### src/rtl/knn_vote.sv
// knn_vote: majority vote over the K nearest (distance, type) candidates from the sorter.
// Optional distance-order checking is enabled by defining KNN_VOTE_ORDER_CHECK_EN.
module knn_vote #(
    parameter int W         = 16,
    parameter int K         = 5,
    parameter int N_CLASSES = 4,
    localparam int CW       = $clog2(K + 1)
) (
    input  logic          clk,
    input  logic          rst,
    input  logic          in_valid,
    output logic          in_ready,
    input  logic [W-1:0]  in_dist,
    input  logic [W-1:0]  in_type,
    input  logic          in_last,
    output logic          out_valid,
    input  logic          out_ready,
    output logic [W-1:0]  out_class,
    output logic [CW-1:0] out_votes,
    output logic          out_type_err,
    output logic          out_order_err,
    output logic          busy
);

    // state   | meaning
    // COLLECT | counting votes of the first K candidates
    // DRAIN   | discarding candidates after the K-th until in_last
    // VOTE    | scanning one class per cycle for the winner
    // OUT     | holding the result until downstream accepts it
    typedef enum logic [1:0] {COLLECT, DRAIN, VOTE, OUT} state_t;

    localparam int SW = $clog2(N_CLASSES);

    state_t          state, state_nxt;
    logic [CW-1:0]   r;
    logic [CW-1:0]   cnt   [N_CLASSES];
    logic [CW-1:0]   first [N_CLASSES];
    logic [SW-1:0]   scan;
    logic [W-1:0]    best_class;
    logic [CW-1:0]   best_votes;
    logic [CW-1:0]   best_rank;
    logic            type_err;
    logic            order_err;

    logic            xfer_in;
    logic            type_ok;
    logic [SW-1:0]   type_idx;
    logic            scan_last;
    logic            cand_better;
    logic            clear;

    assign xfer_in   = in_valid & in_ready;
    assign type_ok   = {1'b0, in_type} < (W + 1)'(N_CLASSES);
    assign type_idx  = in_type[SW-1:0];
    assign scan_last = (scan == SW'(N_CLASSES - 1));
    assign clear     = rst | ((state == OUT) & out_ready);

    // Ties go to the class whose first member arrived earliest (nearest neighbour).
    assign cand_better = (cnt[scan] > best_votes) ||
                         ((cnt[scan] == best_votes) && (cnt[scan] != '0) &&
                          (first[scan] < best_rank));

    always_ff @(posedge clk) begin
        if (rst) state <= COLLECT;
        else     state <= state_nxt;
    end

    always_comb begin
        state_nxt = state;
        case (state)
            COLLECT: if (xfer_in) begin
                if (in_last)                state_nxt = VOTE;
                else if (r == CW'(K - 1))   state_nxt = DRAIN;
            end
            DRAIN:   if (xfer_in && in_last) state_nxt = VOTE;
            VOTE:    if (scan_last)          state_nxt = OUT;
            OUT:     if (out_ready)          state_nxt = COLLECT;
            default:                         state_nxt = COLLECT;
        endcase
    end

    always_comb begin
        in_ready      = (state == COLLECT) || (state == DRAIN);
        out_valid     = (state == OUT);
        out_class     = out_valid ? best_class : '0;
        out_votes     = out_valid ? best_votes : '0;
        out_type_err  = out_valid & type_err;
        out_order_err = out_valid & order_err;
        busy          = !((state == COLLECT) && (r == '0));
    end

    always_ff @(posedge clk) begin
        if (clear) begin
            r          <= '0;
            scan       <= '0;
            best_class <= '0;
            best_votes <= '0;
            best_rank  <= CW'(K);
            type_err   <= 1'b0;
            for (int c = 0; c < N_CLASSES; c++) begin
                cnt[c]   <= '0;
                first[c] <= CW'(K);
            end
        end else begin
            if (state == COLLECT && xfer_in) begin
                r <= r + CW'(1);
                if (type_ok) begin
                    cnt[type_idx] <= cnt[type_idx] + CW'(1);
                    if (first[type_idx] == CW'(K)) first[type_idx] <= r;
                end else begin
                    type_err <= 1'b1;
                end
            end
            if (state == VOTE) begin
                scan <= scan_last ? '0 : scan + SW'(1);
                if (cand_better) begin
                    best_class <= W'(scan);
                    best_votes <= cnt[scan];
                    best_rank  <= first[scan];
                end
            end
        end
    end

`ifdef KNN_VOTE_ORDER_CHECK_EN
    logic [W-1:0] prev_dist;

    always_ff @(posedge clk) begin
        if (clear) begin
            order_err <= 1'b0;
            prev_dist <= '0;
        end else if (xfer_in) begin
            prev_dist <= in_dist;
            // The first entry of a query has no predecessor to compare against.
            if (!(state == COLLECT && r == '0) && (in_dist < prev_dist))
                order_err <= 1'b1;
        end
    end
`else
    logic unused_dist;
    assign unused_dist = ^in_dist;
    assign order_err   = 1'b0;
`endif

endmodule

### config.mk
export PLATFORM = ihp-sg13g2
export DESIGN_NAME = knn_vote
export DESIGN_NICKNAME = d
export VERILOG_FILES = /design/src/rtl/knn_vote.sv
export SDC_FILE = /design/constraint.sdc
export NUM_CORES = 1
export LEC_CHECK = 0
export BUFFER_PORTS_ARGS = -buffer_cell sg13g2_buf_4
export CAP_MARGIN = 0
export CORE_ASPECT_RATIO = 1.1
export CORE_MARGIN = 24
export CORE_UTILIZATION = 25
export DETAILED_ROUTE_END_ITERATION = 8
export SLEW_MARGIN = 10
export SYNTH_ARGS = -nofsm -noshare
export SYNTH_HDL_FRONTEND = slang
export SYNTH_SLANG_ARGS = --single-unit
### constraint.sdc
create_clock -name clk -period 2.1 [get_ports clk]
set_input_delay 0 -clock clk [delete_from_list [all_inputs] [get_ports clk]]
set_output_delay 0 -clock clk [all_outputs]
set_load 0.03 [all_outputs]
# --- Yosys cells after proc, flatten, opt, wreduce, memory -nomap -nowiden ---
# Memories as Yosys holds them, arrays and structs flattened. A register that Yosys moved wholly into a read port is not among the register bits.
# Index checks and enable logic that the tools add are counted.
classes:
  addsub: 3
  n_lt_le_gt_ge: 3
  n_eq_ne: 12
  muxes: 31
  bitwise: 5
  n_reduce_logical: 16
op_table:
  columns: ["cell", "n"]
  rows:
  - ["$mux 2", 14]
  - ["$lt 16x3->1 const B", 1]
  - ["$mux 1", 13]
  - ["$mux 3", 3]
  - ["$pmux 2 s4", 1]
  - ["$add 3x1->3 const B", 2]
  - ["$eq 2x2->1 const B", 3]
  - ["$eq 3x3->1 const B", 2]
  - ["$ne 2x2->1 const B", 3]
  - ["$reduce_or 3->1", 2]
  - ["$logic_and 1x1->1", 5]
  - ["$reduce_and 5->1", 1]
  - ["$reduce_and 2->1", 2]
  - ["$and 1x1->1", 3]
  - ["$eq 3x3->1", 1]
  - ["$gt 3x3->1", 1]
  - ["$logic_not 3->1", 1]
  - ["$lt 3x3->1", 1]
  - ["$ne 3x3->1 const B", 1]
  - ["$reduce_bool 3->1", 1]
  - ["$add 2x1->2 const B", 1]
  - ["$eq 2x1->1 const B", 1]
  - ["$logic_not 2->1", 1]
  - ["$logic_or 1x1->1", 2]
  - ["other kinds (4)", 4]
word_totals:
  register_bits: 16
  mem_bits_rw: 24
  inputBits: 37
  output_inout_bits: 24
  elab_cells: 79
  memories: 2
mem_list:
  columns: ["name", "words", "width", "rd", "rd_ports_with_merged_regs", "write_ports", "line_no", "text"]
  rows:
  - ["cnt", 4, 3, 2, 1, 4, "36", "logic [CW-1:0] cnt [N_CLASSES];"]
  - ["first", 4, 3, 2, 1, 4, "37", "logic [CW-1:0] first [N_CLASSES];"]

# --- Logic depth before layout (Yosys ltp) ---
# Gate-level depths: netlist (run 1).
logic_depth:
  word_depth: 9
  mapped_depth: 10
  depth_no_buf: 6

# --- Worst setup path before layout (run 1) ---
# Ideal clock, no wire load.
synth_timing:
  path_kind: "reg-to-reg"
  start: "reg with a tool-made name"
  end: "reg best_class[0]"
  setup_ps: 122
  arrival_time_ps: 1165
  t_required_ps: 1978
  path_slack_ps: 813
  path_stages_with_launch: 9
  path_buffers: 2
  period_less_slack_ps: 1287
  cell_sequence: "dfrbpq_1 -> buf_16 -> mux4_1 -> nor2b_1 -> a221oi_1 -> a221oi_1 -> buf_4 -> nand2_2 -> mux2_1"
synth_lines:
  columns: ["item", "line_no", "text"]
  rows:
  - ["end signal: assignment", "117", "best_class <= W'(scan);"]
  - ["end: declaration", "39", "logic [W-1:0] best_class;"]

==> results.py, run 1 <==
metrics = {
    "layout": {
        "drive_gt1_share_pct": 12.24,
        "fin_cells": 343,
        "antenna_cells": 0,
        "area_growth_pct": 18.43,
        "final_cell_mix": "dfrbpq_1 (42), tiehi (42), buf_4 (38), inv_1 (26), nor2_1 (22)",
        "stdcell_area_mm2": 0.005189,
        "nets": 376,
    },
    "die": {
        "die_y_um": 186.9,
        "io_pins": 61,
        "taps": 0,
        "fp.dieW_um": 174.2,
        "core.rowCount": 36,
        "dieArea_mm2": 0.03255,
        "start_util_pct": 25.60,
        "core_mm2": 0.01711,
    },
    "logic_synthesis": {
        "synthCells": 259,
        "yosysUniqueCellTypes": 33,
        "synth_area_mm2": 0.004382,
        "ys_warn_count": 1,
        "synth-seq-area-share_pct": 46.96,
        "synth-seq-cells": 42,
        "avgSynthCellArea_um2": 16.92,
    },
    "route": {
        "antenna_left": 0,
        "wl_metal3_um": 3004,
        "vias_per_cell": 5.443,
        "wl_per_cell_um": 22.25,
        "via_count": 1867,
        "wl_metal2_um": 4501,
        "drt_first_iter_violations": 61,
        "drc_errors": 0,
        "wl_um": 7632,
        "wl_metal4_um": 126,
        "drt_pass1_iterations": 4,
    },
    "clocking": {
        "clk_pin_slew_ns": 0.04,
        "clockBufferDepth": 2,
        "h-tree-depth": 3,
        "postCtsSetupRepairBufs": 0,
        "clockRootBuffer": "buf_4",
        "clock_sinks": 42,
        "cts_tree": "done",
        "clock_latency_ns": 0.23,
        "numCtsBuffers": 9,
    },
    "timing": {
        "finalCriticalPeriod_ns": 1.716,
        "fin_crit_sh_pct": 81.73,
        "rsz0062_at_grt": "false",
        "finalClockSkew_ns": 0.003952,
        "finalHoldViolations": 0,
        "worst_hold_slack_ns": 0.02439,
        "fmax_mhz": 582.6,
        "slew_headroom_pct": 87.34,
        "final_max_slew_viol_count": 0,
        "setup_viol": 0,
        "setup_tns_ns": 0,
        "setup_slack_ns": 0.3836,
        "drv_fanout": 0,
        "worstMarginPinSlew_ns": 0.3174,
    },
    "worst_setup_path": {
        "endpoint": "best_rank[1]",
        "critPathSlowestCell": "dfrbpq_1",
        "cp.arrival_ns": 1.83,
        "critPathMaxStageDelay_ns": 0.38,
        "worstSetupStartpointType": "flop",
        "path_depth": 7,
        "worst_r2r_path_depth": 7,
        "r2r_end": "best_rank[1]",
        "required_ns": 2.22,
        "crit_fanout": 6,
        "r2r_setup_slack_ns": 0.38,
        "path_class": "flop to flop",
        "critical_path.top_delay_family": "multiplexers",
        "end_kind": "flop",
        "crit_chain": "mux4_1 -> nor2b_1 -> a221oi_1 -> a221oi_1 -> buf_1 -> nand2_2 -> mux2_1",
        "cp.buffers_inverters": 1,
        "cp_common_cell": "a221oi_1",
    },
    "global_routing": {
        "antenna_found_initial": 0,
        "grt_pass1_vias": 1965,
        "grt_usage_pct": 3.373,
        "grt_max_degree": 9,
        "grt_pass1_wl_um": 12410,
        "gr-total-overflow": 0,
    },
    "pwr": {
        "swShare_pct": 16.83,
        "power.net_switching_uw": 262.6,
        "seqPwrFrac_pct": 69.4,
        "p_int_mw": 1.296,
        "powerDensity_mw_per_mm2": 300.6,
        "clock_power_share_pct": 22.3,
        "combinationalPowerShare_pct": 8.3,
        "p_leak_nw": 765.0,
        "peakVddDrop_mv": 4.965,
    },
    "status": {
        "outcome": "completed",
    },
    "placed_design": {
        "dpl.hpwl_um": 6224,
        "place_area_mm2": 0.004993,
        "dpl_worst_slack_ns": 0.4156,
        "portBuffers": 29,
        "place.gp.congestion": 0.4866,
        "dp_cells": 326,
    },
    "flow_run": {
        "maxCapViolCount": 0,
    },
    "worst_hold_path": {
        "hold_class": "input pin to flop",
    },
}
## per-stage QoR
step	total power, mW	utilization, %
after floorplan	1.189	-
after CTS	1.573	30.32
after global placement	1.219	29.18
after global routing	1.620	30.32
final	1.560	30.32
after detailed placement	1.221	29.18
## Yosys cell counts (all sizes together)
cell type / number / share of area (%)
nor3: 4 / 0.99
tielo: 1 / 0.17
tiehi: 1 / 0.17
xnor2: 5 / 1.7
nand2b: 6 / 1.2
nand3b: 2 / 0.58
dfrbpq: 42 / 47
a221oi: 3 / 0.99
or2: 2 / 0.41
nor2: 22 / 3.6
nand4: 2 / 0.50
nor4: 7 / 2.2
xor2: 4 / 1.3
a21oi: 16 / 3.3
nand2: 16 / 2.7
and3: 1 / 0.29
mux4: 9 / 7.8
a22oi: 9 / 2.2
a21o: 7 / 2.0
and4: 2 / 0.66
and2: 17 / 3.5
buf: 28 / 6.6
inv: 20 / 2.5
nand3: 13 / 2.7
mux2: 3 / 1.2
nor2b: 5 / 1.0
o21ai: 12 / 2.5
## cell families after synthesis
group / synth area share [%]
mux: 9.069
compound gates: 11.05
simple gates: 20.54
buf+inv: 9.069
flops: 46.96
other cells: 0.3313
xor+xnor: 2.982
## per-layer routing
layer / GRT usage, % / up-vias / share of wire [%]
Metal2: 9.520 / 810 / 59
Metal4: 0 / 0 / 1.7
Metal5: 0 / - / 0
Metal3: 4.620 / 28 / 39
Metal1: - / 1029 / -
## state kept, by name, indices dropped and copies added (netlist names), named ones only
name	flops
cnt	12
first	12
best_rank	3
best_votes	3
r	3
best_class	2
scan	2
state	2
type_err	1
## timing repair
item,in CTS,in global routing
endpoints found under the hold margin,2,0
resized for setup,0,0
hold buffers,2,0
## worst min-delay path by stage
stage	startpoint	endpoint	slack [ns]	cells past startpoint
6_report	in_last	state[0]	0.02	4
3_3_place_gp	rst	state[0]	0.14	2
2_1_floorplan	rst	state[0]	0.05	1
5_1_grt	in_last	state[0]	0.004	4
3_5_place_dp	rst	state[0]	0.14	2
4_1_cts	in_last	state[0]	0.008	4
## layout make-up
type / count / area, um^2
fillers: 1144 / 11920
flip-flops and latches: 42 / 2058
multi-input cells: 167 / 1912
repair buffers: 42 / 533.4
tie cells: 57 / 413.7
clock buffers: 9 / 130.6
inverters: 20 / 108.9
clock inverters: 6 / 32.66
## power groups by stage
stage	Clock, mW	Combinational, mW	Sequential (mW)
CTS	0.363	0.129	1.08
detailed placement	0	0.126	1.09
finish	0.348	0.130	1.08
global route	0.397	0.142	1.08
global placement	0	0.125	1.09
floorplan	0	0.101	1.09
## tightest hold or removal path: cells and delay by family
kind,cells,cell delay [ns]
AO/OA/AOI/OAI,2,0.11
AND/OR/NAND/NOR,1,0.05
buffers and inverters,1,0.07
Note: power is estimated with default switching activity, not from simulation.
==> inputs of run 2 (changes only) <==
Clock period 2.1 ns to 1.5 ns, I/O delays scaled along.
==> run 2 against run 1 <==
  * Hold slack gained 0.0044 ns
  * Fmax grew 24%
  * Total power grew 40%
  * Die area is the same
  * First-iteration DRC count grew 56%
  * Via count grew 3.3%
  * Wire length grew 5.3%
  * Largest power group unchanged
==> results.py, run 2 (synthesized netlist as in run 1, its figures left out) <==
metrics = {
    "worst_setup_path": {
        "crit_fanout": 6,
        "critPathMaxStageDelay_ns": 0.23,
        "cp.arrival_ns": 1.50,
        "cp_common_cell": "a221oi_1",
        "required_ns": 1.62,
        "r2r_end": "best_class[0]",
        "r2r_setup_slack_ns": 0.11,
        "critPathSlowestCell": "mux4_1",
        "path_class": "flop to flop",
        "cp.buffers_inverters": 2,
        "crit_chain": "buf_8 -> mux4_1 -> nor2b_1 -> a221oi_1 -> a221oi_1 -> buf_4 -> nand2_2 -> mux2_1",
        "worst_r2r_path_depth": 8,
        "critical_path.top_delay_family": "multiplexers",
        "worstSetupStartpointType": "flop",
        "end_kind": "flop",
    },
    "die": {
        "die_y_um": 186.9,
        "io_pins": 61,
        "start_util_pct": 25.60,
        "core_mm2": 0.01711,
        "core.rowCount": 36,
        "dieArea_mm2": 0.03255,
        "taps": 0,
        "fp.dieW_um": 174.2,
    },
    "clocking": {
        "cts_tree": "done",
        "clock_latency_ns": 0.23,
        "clk_pin_slew_ns": 0.04,
        "postCtsSetupRepairBufs": 0,
        "h-tree-depth": 3,
        "clockBufferDepth": 2,
        "clock_sinks": 42,
        "clockRootBuffer": "buf_4",
        "cts-resized-gates": 0,
        "numCtsBuffers": 9,
    },
    "worst_hold_path": {
        "hold_class": "input pin to flop",
        "hold_path_end": "state[0]",
        "holdPathStages": 4,
        "hp-start": "in_last",
    },
    "route": {
        "antenna_left": 0,
        "drc_errors": 0,
        "drt_pass1_iterations": 4,
        "wl_metal2_um": 4724,
        "wl_um": 8037,
        "wl_per_cell_um": 22.96,
        "via_count": 1928,
        "vias_per_cell": 5.509,
        "wl_metal4_um": 286,
        "wl_metal3_um": 3025,
        "drt_first_iter_violations": 95,
    },
    "timing": {
        "setup_slack_ns": 0.1119,
        "rsz0062_at_grt": "false",
        "final_max_slew_viol_count": 0,
        "fin_crit_sh_pct": 92.54,
        "setup_viol": 0,
        "fmax_mhz": 720.4,
        "finalCriticalPeriod_ns": 1.388,
        "finalClockSkew_ns": 0.004091,
        "finalHoldViolations": 0,
        "slew_headroom_pct": 88.18,
        "worst_hold_slack_ns": 0.02884,
        "worstMarginPinSlew_ns": 0.2965,
        "drv_fanout": 0,
        "setup_tns_ns": 0,
    },
    "layout": {
        "stdcell_area_mm2": 0.005267,
        "fin_util_pct": 30.78,
        "final_cell_mix": "dfrbpq_1 (42), tiehi (42), buf_4 (39), inv_1 (26), nor2_1 (22)",
        "nets": 383,
        "reg_top3": "cnt: 12 flops, first: 12 flops",
        "drive_gt1_share_pct": 13.14,
        "antenna_cells": 0,
        "fin_cells": 350,
        "area_growth_pct": 20.21,
    },
    "pwr": {
        "powerDensity_mw_per_mm2": 415.4,
        "clock_power_share_pct": 22.2,
        "combinationalPowerShare_pct": 8.8,
        "swShare_pct": 16.86,
        "p_total_mw": 2.188,
        "power.net_switching_uw": 368.9,
        "peakVddDrop_mv": 5.929,
        "seqPwrFrac_pct": 69.0,
        "p_leak_nw": 759.8,
        "p_int_mw": 1.818,
    },
    "placed_design": {
        "dpl_worst_slack_ns": 0.1240,
        "place_area_mm2": 0.005071,
        "dpl.hpwl_um": 6468,
        "dp_cells": 333,
        "portBuffers": 29,
        "place.gp.congestion": 0.4865,
    },
    "status": {
        "outcome": "completed",
    },
    "global_routing": {
        "grt_max_degree": 9,
        "gr-total-overflow": 0,
        "top_usage_layer": "Metal2",
        "grt_pass1_vias": 2000,
        "grt_usage_pct": 3.522,
        "use_metal3_pct": 4.430,
        "gr-usage-metal2_pct": 10.46,
        "antenna_found_initial": 0,
        "grt_pass1_wl_um": 12900,
        "use_metal4_pct": 0,
    },
    "flow_run": {
        "maxCapViolCount": 0,
    },
}
==> run 2: cell count changes in the layout (fill, tap and decap cells not counted), sizes merged <==
cell and delta:
buf +7
==> run 2: metal layers <==
metal   vias up  part of all wire, %
Metal5        -                    0
Metal4        0                  3.6
Metal3       45                   38
Metal2      844                   59
Metal1     1039                    -
==> run 2: how the worst max path moves through the flow <==
stage / from / end / slack (ns) / cells past startpoint
after CTS: flop / best_class[1] / 0.11 / 8
after global routing: flop / best_class[0] / 0.002 / 8
after global placement: in_type[13] / cnt[2][0] / 0.13 / 8
after floorplan: flop / best_class[0] / 0.21 / 8
final: flop / best_class[0] / 0.11 / 8
after detailed placement: flop / best_class[1] / 0.12 / 8
==> run 2: power by group through the flow <==
stage | registers [mW] | clock network, mW | logic, mW
floorplan | 1.52 | 0 | 0.142
global placement | 1.53 | 0 | 0.183
detailed placement | 1.53 | 0 | 0.185
CTS | 1.51 | 0.507 | 0.189
global route | 1.51 | 0.548 | 0.210
finish | 1.51 | 0.486 | 0.193
==> run 2: final cells by class <==
type                    count  area [um^2]
multi-input cells         167         1912
fillers                  1140        11850
repair buffers             49        611.5
flip-flops and latches     42         2058
clock inverters             6        32.66
inverters                  20        108.9
clock buffers               9        130.6
tie cells                  57        413.7
==> run 2: repair_timing <==
item	in CTS	in global routing
hold endpoints to repair	2	0
endpoints found under the setup margin	0	0
hold buffers	2	0
==> run 2: worst min-delay path, delay by kind of cell <==
family                 cells  cell delay (ns)
AO/OA/AOI/OAI              2             0.11
buffers and inverters      1             0.07
AND/OR/NAND/NOR            1             0.04
==> inputs of run 3 (changes only) <==
Settings changed: CORE_UTILIZATION 25 to 49, PLACE_DENSITY set to 0.77.
==> run 3 against run 2 <==
  * Combinational power about the same
  * Highest routed layer unchanged
  * Global-route usage grew 2.0 points
  * Via count shrank 1.5%
  * Non-clock buffer count did not move
  * Critical endpoint is now best_class[1]
  * Critical path depth is the same
==> results.py, run 3 (synthesized netlist as in run 1, its figures left out) <==
metrics = {
    "pwr": {
        "powerDensity_mw_per_mm2": 415.5,
        "p_leak_nw": 226.7,
        "p_total_mw": 2.188,
        "peakVddDrop_mv": 3.211,
    },
    "timing": {
        "worstMarginPinSlew_ns": 0.3281,
        "setup_tns_ns": 0,
        "finalCriticalPeriod_ns": 1.390,
        "setup_viol": 0,
        "rsz0062_at_grt": "false",
        "finalHoldViolations": 0,
        "final_max_slew_viol_count": 0,
        "fin_crit_sh_pct": 92.66,
        "fmax_mhz": 719.4,
        "drv_fanout": 0,
        "slew_headroom_pct": 86.92,
        "finalClockSkew_ns": 0.004955,
    },
    "global_routing": {
        "gr-total-overflow": 0,
        "grt_usage_pct": 5.490,
        "antenna_found_initial": 0,
        "grt_pass1_vias": 1919,
        "grt_max_degree": 9,
        "grt_pass1_wl_um": 12420,
    },
    "clocking": {
        "clock_sinks": 42,
        "h-tree-depth": 3,
        "clk_pin_slew_ns": 0.04,
        "clockBufferDepth": 2,
        "clockRootBuffer": "buf_4",
        "cts_tree": "done",
        "numCtsBuffers": 9,
        "clock_latency_ns": 0.23,
    },
    "worst_setup_path": {
        "critPathMaxStageDelay_ns": 0.25,
        "critical_path.top_delay_family": "multiplexers",
        "worst_r2r_path_depth": 8,
        "path_class": "flop to flop",
        "crit_fanout": 6,
        "worstSetupStartpointType": "flop",
        "r2r_end": "best_class[1]",
        "required_ns": 1.61,
        "r2r_setup_slack_ns": 0.11,
        "crit_chain": "buf_8 -> mux4_1 -> nor2b_1 -> a221oi_1 -> a221oi_1 -> buf_2 -> nand2_2 -> mux2_1",
        "cp.arrival_ns": 1.50,
        "critPathSlowestCell": "mux4_1",
        "cp.buffers_inverters": 2,
        "path_depth": 8,
        "cp_common_cell": "a221oi_1",
        "end_kind": "flop",
    },
    "die": {
        "start_util_pct": 51.66,
        "fp.dieW_um": 138.2,
        "core_mm2": 0.008482,
        "dieArea_mm2": 0.02034,
        "core.rowCount": 25,
        "taps": 0,
        "io_pins": 61,
        "die_y_um": 147.2,
    },
    "route": {
        "wl_metal3_um": 2980,
        "antenna_left": 0,
        "drt_pass1_iterations": 4,
        "vias_per_cell": 5.429,
        "wl_per_cell_um": 21.84,
        "drt_first_iter_violations": 95,
        "via_count": 1900,
        "drc_errors": 0,
        "wl_metal2_um": 4340,
        "wl_metal4_um": 323,
        "wl_um": 7644,
    },
    "worst_hold_path": {
        "holdPathStages": 4,
        "hold_class": "input pin to flop",
        "hp-start": "in_last",
        "hold_path_end": "state[0]",
    },
    "status": {
        "outcome": "completed",
    },
    "flow_run": {
        "maxCapViolCount": 0,
    },
    "placed_design": {
        "place.gp.congestion": 0.4820,
        "portBuffers": 29,
        "dpl.hpwl_um": 6216,
    },
    "layout": {
        "final_cell_mix": "dfrbpq_1 (42), tiehi (42), buf_4 (39), inv_1 (26), nor2_1 (22)",
        "area_growth_pct": 20.17,
        "nets": 383,
        "antenna_cells": 0,
        "reg_top3": "cnt: 12 flops, first: 12 flops",
        "drive_gt1_share_pct": 12.86,
    },
}
-- run 3: changes by cell type in the layout (fill, tap and decap cells not counted) --
cell / previous run / this run
buf_1: 14 / 15
buf_2: 2 / 1
-- run 3: worst max-delay path by stage --
stage | slack [ns] | end
5_1_grt | 0.01 | best_class[1]
4_1_cts | 0.09 | best_class[1]
2_1_floorplan | 0.21 | best_class[0]
3_5_place_dp | 0.11 | best_class[1]
3_3_place_gp | 0.14 | best_class[1]
6_report | 0.11 | best_class[1]
-- run 3: area by class of cell --
cell class | count | area, um^2
fill | 445 | 3217
sequential | 42 | 2058
timing repair buffer | 49 | 609.6
tie | 57 | 413.7
multi-input combinational | 167 | 1912
inverter | 20 | 108.9
clock inverter | 6 | 32.66
clock buffer | 9 | 130.6
-- run 3: power breakdown --
group	internal [mW]	switching, mW
clock network	0.232	0.254
registers	1.49	0.0142
logic	0.0918	0.101
-- run 3: timing repair --
item,4_1_cts,5_1_grt
endpoints found under the setup margin,0,3
setup buffers,0,1
resized for setup,0,1
endpoints found under the hold margin,2,0
hold buffers,2,0
-- run 3: per-stage QoR --
| stage | hold slack, ns | cells | setup WS [ns] | util [%] | cell area [um^2] |
|---|---|---|---|---|---|
| floorplan | 0.05272 | 314 | 0.2129 | - | 4781 |
| finish | 0.02899 | 350 | 0.1100 | 62.07 | 5265 |
| detailed placement | 0.1423 | 332 | 0.1061 | 59.57 | 5053 |
| global route | 0.04096 | 350 | 0.01327 | 62.07 | 5265 |
| global placement | 0.1411 | 332 | 0.1368 | 59.57 | 5053 |
| CTS | 0.01456 | 349 | 0.09417 | 61.88 | 5249 |
-- run 3: layer usage --
metal	track usage [%]	vias up	share of wire, %
Metal1	-	1043	-
Metal2	15.40	807	57
Metal3	7.563	50	39
Metal4	0	0	4.2
Metal5	0	-	0
-- run 3: tightest hold or removal path: stages --
cell and delay, ns:
buf_4 0.07, a21oi_1 0.06, nand2b_1 0.04, a21oi_1 0.05
